File: config.mk
export PLATFORM = asap7
export DESIGN_NAME = tbman
export DESIGN_NICKNAME = d
export VERILOG_FILES = /design/src/rtl/tbman.sv
export SDC_FILE = /design/constraint.sdc
export NUM_CORES = 1
export LEC_CHECK = 0
export ABC_AREA = 1
export BUFFER_PORTS_ARGS = -buffer_cell BUFx2_ASAP7_75t_R
export CAP_MARGIN = 25
export CORE_ASPECT_RATIO = 0.5
export CORE_MARGIN = 1
export CORE_UTILIZATION = 50
export CORNER = BC
export CTS_BUF_LIST = BUFx4_ASAP7_75t_R
export DETAILED_ROUTE_END_ITERATION = 7
export PLACE_DENSITY = 0.7
export SLEW_MARGIN = 20
export SYNTH_ARGS = -nofsm -noshare
export SYNTH_HDL_FRONTEND = slang
export SYNTH_SLANG_ARGS = --single-unit
File: constraint.sdc
# times in ps, capacitances in fF
create_clock -name clk -period 739 [get_ports clk]
set_clock_uncertainty 15 [all_clocks]
set_input_delay 221.7 -clock clk [delete_from_list [all_inputs] [get_ports clk]]
set_output_delay 221.7 -clock clk [all_outputs]
set_load 0.5 [all_outputs]
File: src/rtl/tbman.sv
// Testbench manager: ID, 64-bit cycle counter with high-word snapshot,
// pass/fail reporting, console byte FIFO and a scratch register.
module tbman #(
    parameter logic [31:0] ID_VALUE   = 32'h7B3A_0001,
    parameter int unsigned FIFO_DEPTH = 8
) (
    input  logic        clk,
    input  logic        reset,
    input  logic        cs_tbman_n,
    input  logic        we,
    input  logic [7:0]  addr,
    input  logic [31:0] write_data,
    output logic [31:0] read_data_tbman,
    output logic        tx_valid,
    output logic [7:0]  tx_data,
    input  logic        tx_ready,
    output logic        test_done,
    output logic        test_pass
);

    localparam int unsigned PW = $clog2(FIFO_DEPTH);
    localparam int unsigned CW = PW + 1;

    typedef enum logic [2:0] {
        REG_ID       = 3'd0,
        REG_CYCLE_LO = 3'd1,
        REG_CYCLE_HI = 3'd2,
        REG_RESULT   = 3'd3,
        REG_PUTC     = 3'd4,
        REG_STATUS   = 3'd5,
        REG_SCRATCH  = 3'd6,
        REG_RSVD     = 3'd7
    } reg_sel_t;

    reg_sel_t       sel;
    logic           rd_en;
    logic           wr_en;
    logic [63:0]    cycle_cnt;
    logic [31:0]    hi_shadow;
    logic [31:0]    scratch;
    logic           overflow;
    logic [7:0]     mem [FIFO_DEPTH];
    logic [PW-1:0]  wr_ptr;
    logic [PW-1:0]  rd_ptr;
    logic [CW-1:0]  count;
    logic           empty;
    logic           full;
    logic           pop;
    logic           putc_wr;
    logic           push;
    logic           ov_event;
    logic [31:0]    rdata_next;
    logic           unused_addr;

    assign sel         = reg_sel_t'(addr[4:2]);
    assign unused_addr = ^{addr[7:5], addr[1:0]};
    assign rd_en       = ~cs_tbman_n & ~we;
    assign wr_en       = ~cs_tbman_n & we;

    assign empty    = (count == '0);
    assign full     = (count == CW'(FIFO_DEPTH));
    assign tx_valid = ~empty;
    assign tx_data  = mem[rd_ptr];
    assign pop      = tx_valid & tx_ready;
    assign putc_wr  = wr_en && (sel == REG_PUTC);
    // A pop in the same cycle frees the slot, so a full FIFO still accepts the byte.
    assign push     = putc_wr && (!full || pop);
    assign ov_event = putc_wr && full && !pop;

    always_comb begin
        rdata_next = '0;
        case (sel)
            REG_ID:       rdata_next = ID_VALUE;
            REG_CYCLE_LO: rdata_next = cycle_cnt[31:0];
            REG_CYCLE_HI: rdata_next = hi_shadow;
            REG_RESULT:   rdata_next = {30'd0, test_done, test_pass};
            REG_STATUS:   rdata_next = {23'd0, overflow, full, empty, 6'(count)};
            REG_SCRATCH:  rdata_next = scratch;
            default:      rdata_next = '0;
        endcase
    end

    always_ff @(posedge clk or posedge reset) begin
        if (reset) begin
            cycle_cnt       <= '0;
            hi_shadow       <= '0;
            read_data_tbman <= '0;
            test_done       <= 1'b0;
            test_pass       <= 1'b0;
            scratch         <= '0;
            overflow        <= 1'b0;
        end else begin
            cycle_cnt <= cycle_cnt + 64'd1;
            if (rd_en) begin
                read_data_tbman <= rdata_next;
                if (sel == REG_CYCLE_LO)
                    hi_shadow <= cycle_cnt[63:32];
            end
            if (wr_en && (sel == REG_RESULT) && !test_done) begin
                test_done <= 1'b1;
                test_pass <= write_data[0];
            end
            if (wr_en && (sel == REG_SCRATCH))
                scratch <= write_data;
            if (ov_event)
                overflow <= 1'b1;
            else if (rd_en && (sel == REG_STATUS))
                overflow <= 1'b0;
        end
    end

    always_ff @(posedge clk or posedge reset) begin
        if (reset) begin
            wr_ptr <= '0;
            rd_ptr <= '0;
            count  <= '0;
        end else begin
            if (push)
                wr_ptr <= wr_ptr + PW'(1);
            if (pop)
                rd_ptr <= rd_ptr + PW'(1);
            case ({push, pop})
                2'b10:   count <= count + CW'(1);
                2'b01:   count <= count - CW'(1);
                default: count <= count;
            endcase
        end
    end

    always_ff @(posedge clk) begin
        if (push)
            mem[wr_ptr] <= write_data[7:0];
    end

endmodule
* After elaboration in Yosys (flattened, before gate mapping)
Memory sizes are Yosys's and may differ from the RTL's. Cells that the tools add are included.
Storage, ports and cells: flip-flop bits (word level) 173, memory bits (writable) 64, input bits 45, output and inout bits 43, memories 1
Cells by class: add/subtract/negate cells 5, eq/ne operators 9, multiplexer cells 6, bitwise logic cells 6, reductions and logical operators 17
Memory list:
- mem | words 8, bits a word 8, rd ports 1, clocked after memory_dff 0, wr ports 1, line 42 | logic [7:0] mem [FIFO_DEPTH];
Operators by type and width (count):
- 32-bit case mux with 6 select lines | 1
- 64-bit by 1-bit adder with 64-bit output (second input constant) | 1
- 3-bit == test (second input constant) | 3
- 1-bit logical AND | 8
- 4-bit case mux with 2 select lines | 1
- 3-bit by 1-bit adder with 3-bit output (second input constant) | 2
- 3-bit by 2-bit == test with 1-bit output (second input constant) | 2
- 4-bit by 1-bit adder with 4-bit output (second input constant) | 1
- 4-bit == test (second input constant) | 1
- 4-bit zero test | 1
- 1-bit two-way mux | 4
- 2-bit nonzero test | 2
- 4-bit by 1-bit subtractor with 4-bit output (second input constant) | 1
- 1-bit bitwise AND | 3
- 3-bit by 1-bit == test with 1-bit output (second input constant) | 1
- 1-bit zero test | 3
- 3-bit zero test | 1
- 1-bit NOT | 3
- 2-bit by 1-bit == test with 1-bit output (second input constant) | 1
- 2-bit == test (second input constant) | 1
- 2-bit AND reduction | 1
- 1-bit logical OR | 1

* Depth between registers and ports, before layout
Gate-level depths: netlist of the first run.
word-level depth 7, depth in mapped cells 10, mapped depth without buffers 10

* Least setup slack after synthesis of the first run
OpenSTA, ideal clock, no wires.
kind input port to flip-flop, start input addr[2], end memory mem[7][0], setup time 15.1 ps, data arrival time 369.8 ps, slack 339.1 ps, stages 9, buffers on the path 2, cell sequence BUFx4f > NOR2x2 > NAND3x2 > INVx4 > NAND2x2 > NOR2x2 > NAND2x2 > BUFx6f > OA21x2
On the way: word-level cells in the longest chain between the ends 5
Ends and longest elaborated chain:
- start: declaration | line 11 | input logic [7:0] addr,
- 3-bit == test | line 65 | assign putc_wr = wr_en && (sel == REG_PUTC);
- 1-bit logical AND | line 65
- 1-bit logical AND | line 67 | assign push = putc_wr && (!full || pop);
- 1-bit two-way mux | line 131 | if (push)
- 1-bit two-way mux (implied by the code) | line 132 | mem[wr_ptr] <= write_data[7:0];
- end: declaration | line 42
Every way passes these cells.

* Final worst setup path of the first run
start register rd_ptr[0], end output tx_data[1]
On the way: word-level cells in the longest chain between the ends 1
Ends and longest elaborated chain:
- start: declaration | line 44 | logic [PW-1:0] rd_ptr;
- start signal: assignment | line 121 | rd_ptr <= rd_ptr + PW'(1);
- memory 8 x 8 bit
- end: declaration | line 15 | output logic [7:0] tx_data,
Every way passes these cells.

==> metrics.md, run 1 <==
| Metric | Value |
|---|---|
| Tmin final | `577.7 ps` |
| Row cnt | `49` |
| Post-CTS setup buffer count | `0` |
| Initial DRC count | `257` |
| Core Area | `353.6 um2` |
| Compound-gate portion of the synthesized area | `19.89%` |
| Xor and xnor area share after synthesis | `4.920%` |
| # setup viols final | `0` |
| Via density | `7.298` |
| Post-CTS Hold Fix Bufs | `0` |
| Die Ht | `15.39 um` |
| Predominant post-synthesis flop cell | `DFFASRHQNx1` |
| Final setup margin | `161.3 ps` |
| Critical Path RT | `502 ps` |
| Setup TNS | `0 ps` |
| # resized after CTS | `0` |
| Crit path cell chain | `BUFx3 > INVx1 > AO21x1 > AO21x1 > AO21x1 > NAND2x1 > BUFx2` |
| Max Cap Viol | `0` |
| GRT Util Overall | `10.56%` |
| Slew @ Worst Pin | `216.6 ps` |
| Lkg Pwr | `96.01 nW` |
| Register area share after synthesis | `46.99%` |
| DRC Markers | `0` |
| WL M4 | `422 um` |
| Post-place setup slack | `211.3 ps` |
| Clock root buffer | `BUFx4` |
| Routed Antenna Nets | `0` |
| Startpoint Class | `flop` |
| R2R Path Start | `count[0]$_DFFE_PP0P_` |
| Latest clock arrival within the worst-skew pair | `73 ps` |
| Final HPWL DP | `2.748 mm` |
| GRT Residual Overflow | `0` |
| M3 WL | `1.819 mm` |
| Worst setup path category | `reg2out` |
| CP arrival | `341 ps` |
| Post-Syn Area per Cell | `0.1431 um2` |
| Commonest non-fill, non-tap cells in the layout | `173 x DFFASRHQNx1, 173 x TIEHIx1, 167 x NOR2x1` |
| Layout Nets | `1548` |
| Worst vdd rail ir drop | `2003 uV` |
| 1st-pass router iterations | `4` |
| Clock transition at the registers of the reported paths | `14 ps` |
| Vias in the first global route | `10954` |
| Routed Wire Length | `3.840 mm` |
| Largest family of logic cells by synthesized area | `simple AND/OR/NAND/NOR gates` |
| Largest net degree at the start of global routing | `104` |
| TritonCTS clock tree | `done` |
| Max layer used | `M5` |
| # diodes | `0` |
| Synth Warn # | `1` |
| PortBufs | `82` |
| Crit. Startpoint | `rd_ptr[0]$_DFFE_PP0P_` |
| Initial Util | `50.69%` |
| Slowest cell delay on critical path | `83 ps` |
| GP Congestion | `0.5849` |
| Design Power | `1.381 mW` |
| Die Footprint | `442.9 um2` |
| Area Overhead vs Synth | `11.00%` |
| Slowest-stage cell, CP | `INVx1` |
| Crit share post-route | `78.17%` |
| Power Dens Cells | `6939 mW/mm2` |
| CTS buffer count | `39` |
| Die X | `28.78 um` |
| Crit path max fanout | `35` |
| Worst reg2reg setup slack | `459 ps` |
| Vias | `12034` |
| Simple-Gate Fraction of Synth Area | `22.30%` |
| R2r endpoint | `count[2]$_DFFE_PP0P_` |
| WL per Instance | `2.329 um` |
| Yosys cell types | `36` |
| Pins Over Slew Limit | `0` |
| Post-Synthesis Cells | `1253` |
| FFs w/ async S/R, synth | `73.00%` |
| Most used cell, CP | `AO21x1` |
| Hold Vio Cnt, Final | `0` |
| Adder-Cell Fraction of Synth Area | `0.1139%` |
| Max clock buf depth | `3` |
| Wl on M2 | `1.461 mm` |
| Hold Path Class | `reg2reg` |
| Top-Level Pins | `88` |
| Result of the run | `completed` |
| CP endpoint kind | `output port` |
| Seq cells post-synth | `237` |
| RSZ-0062 raised after global routing | `no` |
| Max Clk Rate | `1731 MHz` |
| Post-layout util | `56.27%` |
| Worst Reg2Reg Path Length in Cells | `10` |
| CP endpoint | `tx_data[1]` |
| Fraction of layout cells with a size suffix above 1 | `24.84%` |
| Post-Syn Area | `179.3 um2` |
| First-pass GRT wire length | `5.915 mm` |
| H-tree depth | `2` |
| Slew Limit Headroom | `32.33%` |
| # clock sinks | `237` |
==> state kept, by name, summed over array words and instances (netlist names) <==
| signal | flops |
|---|---|
| read_data_tbman | 32 |
| scratch | 32 |
| test_done | 1 |
| test_pass | 1 |
| wr_ptr | 3 |
| cycle_cnt | 64 |
| rd_ptr | 3 |
| mem | 64 |
| overflow | 1 |
| hi_shadow | 32 |
| count | 4 |
==> per-stage QoR <==
step | hold slack (ps) | instances | cell area, um2
finish | 25.18 | 1649 | 199.0
global route | 25.75 | 1649 | 199.0
CTS | 25.12 | 1649 | 199.0
floorplan | 23.27 | 1425 | 186.8
detailed placement | 24.22 | 1584 | 192.7
global placement | 24.61 | 1584 | 192.7
==> routing by layer <==
layer	up-vias	track usage, %
M7	-	0
M1	4403	-
M3	754	21.02
M6	0	0
M4	157	2.826
M2	6720	25.19
M5	0	2.605
==> worst min path at each step <==
stage                                    start                              end  slack, ps  cells after the start
6_report       read_data_tbman[27]$_DFFE_PP0P_  read_data_tbman[27]$_DFFE_PP0P_         25                      1
5_1_grt        read_data_tbman[27]$_DFFE_PP0P_  read_data_tbman[27]$_DFFE_PP0P_         26                      1
4_1_cts        read_data_tbman[27]$_DFFE_PP0P_  read_data_tbman[27]$_DFFE_PP0P_         25                      1
3_5_place_dp   read_data_tbman[25]$_DFFE_PP0P_  read_data_tbman[25]$_DFFE_PP0P_         24                      1
3_3_place_gp   read_data_tbman[28]$_DFFE_PP0P_  read_data_tbman[28]$_DFFE_PP0P_         25                      1
2_1_floorplan  read_data_tbman[20]$_DFFE_PP0P_  read_data_tbman[20]$_DFFE_PP0P_         23                      1
==> report_power, final <==
part	total [mW]	internal, mW	switching [mW]
Sequential	0.591	0.519	0.0725
Combinational	0.426	0.225	0.201
Clock	0.364	0.185	0.178
==> worst max-delay path: cells and delay by family, from the launching register on <==
kind / cells / cell delay (ps)
simple gates: 1 / 12
flops: 1 / 39
compound gates: 3 / 71
buf+inv: 3 / 134
==> cell type report <==
type | instances | area (um2)
fillers | 1891 | 154.7
flip-flops and latches | 237 | 84.24
well taps | 123 | 3.587
clock inverters | 8 | 0.4811
inverters | 134 | 5.978
repair buffers | 89 | 6.648
multi-input cells | 828 | 84.67
clock buffers | 57 | 5.817
tie cells | 173 | 7.567
==> cells in the mapped netlist (all sizes together) (7+ instances only) <==
library cell | count | area [um2]
NAND2 | 174 | 15.75
DFFASRHQN | 173 | 65.58
NOR2 | 173 | 15.48
AO21 | 139 | 12.16
INV | 134 | 5.949
OA21 | 112 | 11.43
DFFHQN | 64 | 18.66
BUF | 53 | 4.374
XOR2 | 48 | 7.698
AND3 | 32 | 2.814
AOI22 | 22 | 3.208
OA22 | 21 | 3.062
AOI21 | 18 | 2.100
OAI21 | 18 | 2.100
AND2 | 17 | 1.487
OR4 | 15 | 1.531
NAND3 | 8 | 1.414
XNOR2 | 7 | 1.123
==> cell families (layout without fill, tap and decap cells) <==
logic type	count (synthesis)	in the layout
other cells	1	173
simple gates	431	431
flops	237	237
buf+inv	187	288
fa+ha+maj	1	1
compound gates	341	341
xor+xnor	55	55
Power figures use the tool's default switching activity.
==> inputs of run 2 (changes only) <==
--- a/config.mk
+++ b/config.mk
@@ -5,7 +5,7 @@
 export SDC_FILE = /design/constraint.sdc
 export NUM_CORES = 1
 export LEC_CHECK = 0
-export ABC_AREA = 1
+export ABC_AREA = 0
 export BUFFER_PORTS_ARGS = -buffer_cell BUFx2_ASAP7_75t_R
 export CAP_MARGIN = 25
 export CORE_ASPECT_RATIO = 0.5
==> constraint.sdc (replaced) <==
# times in ps, capacitances in fF
create_clock -name clk -period 600 [get_ports clk]
set_clock_uncertainty 15 [all_clocks]
set_input_delay 180 -clock clk [delete_from_list [all_inputs] [get_ports clk]]
set_output_delay 180 -clock clk [all_outputs]
set_load 0.5 [all_outputs]
==> metrics.md, run 2 <==
| Metric | Value |
|---|---|
| Result of the run | `completed` |
| Fraction of layout cells with a size suffix above 1 | `34.44% (+9.6 points)` |
| Via density | `7.538 (+3.3%)` |
| Vias in the first global route | `9839 (-10%)` |
| Post-Syn Area | `164.1 um2 (-8.5%)` |
| Layout Nets | `1348 (-13%)` |
| 1st-pass router iterations | `4 (unchanged)` |
| Area Overhead vs Synth | `11.99%` |
| Cell-internal power | `1.124 mW (+21%)` |
| Lkg Pwr | `93.23 nW (-2.9%)` |
| Synth top area share | `39.96% (+3.4 points)` |
| Post-Syn Area per Cell | `0.1538 um2 (+7.5%)` |
| Register area share after synthesis | `51.33% (+4.3 points)` |
| GRT Residual Overflow | `0 (unchanged)` |
| GP Congestion | `0.5589 (-4.4%)` |
| Pins Over Slew Limit | `0 (unchanged)` |
| CP arrival | `315 ps (-26 ps)` |
| Yosys cell types | `30 (-17%)` |
| Core Area | `324.1 um2 (-8.3%)` |
| Clock transition at the registers of the reported paths | `14 ps (about the same)` |
| Vias | `10915 (-9.3%)` |
| Synth Warn # | `1 (unchanged)` |
| Combinational power share | `27.5% (-3.4 points)` |
| H-tree depth | `2 (unchanged)` |
| CP endpoint kind | `output port` |
| Worst vdd rail ir drop | `2380 uV (+19%)` |
| Power Dens Cells | `8887 mW/mm2 (+28%)` |
| Final setup margin | `89.83 ps (-71.49 ps)` |
| Latest clock arrival within the worst-skew pair | `72 ps (about the same)` |
| Die Ht | `14.81 um (-3.8%)` |
| GRT Util Overall | `9.677% (-0.88 points)` |
| # clock sinks | `237 (unchanged)` |
| Post-Synthesis Cells | `1067 (-15%)` |
| Crit share post-route | `85.03%` |
| Switching power total | `508.7 uW (+13%)` |
| Predominant post-synthesis flop cell | `DFFASRHQNx1` |
| Max Clk Rate | `1960 MHz` |
| Hold Path Class | `reg2reg` |
| Clock root buffer | `BUFx4` |
| Max Cap Viol | `0 (unchanged)` |
| Slew @ Worst Pin | `207.0 ps (-9.548 ps)` |
| Routed Wire Length | `3.278 mm (-15%)` |
| Worst setup path category | `reg2out` |
| Seq cells post-synth | `237 (unchanged)` |
| Post-CTS Hold Fix Bufs | `0 (unchanged)` |
| # resized after CTS | `0 (unchanged)` |
| Routed Antenna Nets | `0 (unchanged)` |
| Clk pwr share | `28.4% (+2.1 points)` |
| Slew Limit Headroom | `35.31% (+3.0 points)` |
| RSZ-0062 raised after global routing | `no` |
| Initial DRC count | `256 (-0.39%)` |
| Top flop regs | `cycle_cnt (64), mem (64)` |
| TritonCTS clock tree | `done` |
| Startpoint Class | `flop` |
| # fillers | `1679 (-11%)` |
| Crit path max fanout | `35 (unchanged)` |
| Top-Level Pins | `88 (unchanged)` |
| # setup viols final | `0 (unchanged)` |
| Commonest cells post-synth | `173 x DFFASRHQNx1, 138 x NAND2x1, 119 x OA21x2, 86 x INVx1, 68 x BUFx2` |
| # diodes | `0 (unchanged)` |
| Die X | `27.62 um (-4.0%)` |
| Post-place setup slack | `138.8 ps (-72.58 ps)` |
| Max clock buf depth | `3 (unchanged)` |
| DRC Markers | `0 (unchanged)` |
| PortBufs | `82 (unchanged)` |
| Die Footprint | `409.1 um2 (-7.6%)` |
| FFs w/ async S/R, synth | `73.00% (unchanged)` |
| Top post-synthesis cells by area | `DFFASRHQNx1 40%, DFFHQNx1 11%, OA21x2 7.4%` |
| Row cnt | `47 (-4.1%)` |
| First-pass GRT wire length | `5.114 mm (-14%)` |
| Largest net degree at the start of global routing | `80 (-23%)` |
| Initial Util | `50.63% (-0.063 points)` |
| Commonest non-fill, non-tap cells in the layout | `173 x DFFASRHQNx1, 173 x TIEHIx1, 138 x NAND2x1` |
| Tmin final | `510.2 ps` |
| Most common cell in the netlist | `DFFASRHQNx1` |
| Hold Vio Cnt, Final | `0 (unchanged)` |
| Flop pwr share | `44.1% (+1.3 points)` |
| Post-CTS setup buffer count | `0 (unchanged)` |
| CTS buffer count | `39 (unchanged)` |
| Switching Share | `31.15% (-1.6 points)` |
| WL per Instance | `2.264 um (-2.8%)` |
| Post-synth top area cell | `DFFASRHQNx1` |
| Setup TNS | `0 ps (unchanged)` |
| Critical Path RT | `405 ps (-97 ps)` |
| Final HPWL DP | `2.197 mm (-20%)` |
## run 2: changes by cell type after synthesis, sizes merged, moves of 23 or more
cell	delta
NOR2	-163
AO21	-114
OR3	+57
INV	-48
AOI21	+38
OA211	+37
NAND2	-36
AND2	+35
AND3	-23
## run 2: routing by layer
layer	part of all wire, %	GRT usage (%)	wire [um]	up-vias
M1	-	-	-	3921
M2	39	23.42	1271	6222
M3	47	18.73	1553	631
M4	9.9	2.698	325	139
M5	3.9	2.614	128	2
M6	0	0	0	0
M7	0	0	0	-
## run 2: cell families (layout without fill, tap and decap cells)
family	count (synthesis)	count (layout)	synth area share [%]
other	1	173	0.02665
buffers and inverters	157	248	5.490
and+or+nand+nor	323	323	17.71
adders and majority gates	1	1	0.1244
xor gates and xnor gates	42	42	4.104
AOI/OAI and AO/OA	306	306	21.21
DFF	237	237	51.33
## run 2: final timing paths
kind	start	endpoint	slack, ps	cells past startpoint
worst max register to register	cycle_cnt[0]$_DFF_PP0_	cycle_cnt[63]$_DFF_PP0_	273	6
max in group asynchronous	reset	cycle_cnt[5]$_DFF_PP0_	335	3
worst max-delay path	rd_ptr[1]$_DFFE_PP0P_	tx_data[5]	90	6
worst min register to register	hi_shadow[31]$_DFFE_PP0P_	hi_shadow[31]$_DFFE_PP0P_	24	1
worst min-delay path	hi_shadow[31]$_DFFE_PP0P_	hi_shadow[31]$_DFFE_PP0P_	24	1
min in group asynchronous	reset	cycle_cnt[60]$_DFF_PP0_	112	2
## run 2: critical path: stages (launching register included)
cell	delay, ps
DFFASRHQNx1	40
BUFx3	37
INVx1	61
OA211x2	51
OR3x1	21
OA21x2	14
BUFx2	14
## run 2: layout make-up
type | instances | area [um2] | share of cell area, %
clock buffer | 61 | 6.226 | 3.388
inverter | 86 | 3.791 | 2.063
multi-input combinational | 672 | 70.83 | 38.54
clock inverter | 8 | 0.4520 | 0.2459
sequential | 237 | 84.24 | 45.84
timing repair buffer | 93 | 7.232 | 3.935
tie | 173 | 7.567 | 4.117
tap | 118 | 3.441 | 1.872
## run 2: metrics by stage
stage                     utilization [%]  cells  total power, mW  area (um2)  hold WS [ps]
after global placement              54.54   1378            1.175       176.8         24.08
after CTS                           56.60   1447            1.635       183.5         24.64
final                               56.70   1448            1.633       183.8         24.49
after global routing                56.70   1448            1.685       183.8         25.84
after floorplan                         -   1239            1.104       171.6         22.70
after detailed placement            54.54   1378            1.180       176.8         24.38
## run 2: power by group through the flow
stage	clock [mW]	combinational, mW	sequential [mW]
finish	0.464	0.449	0.720
global route	0.490	0.470	0.725
CTS	0.466	0.449	0.720
detailed placement	0	0.447	0.733
global placement	0	0.443	0.732
floorplan	0	0.380	0.724
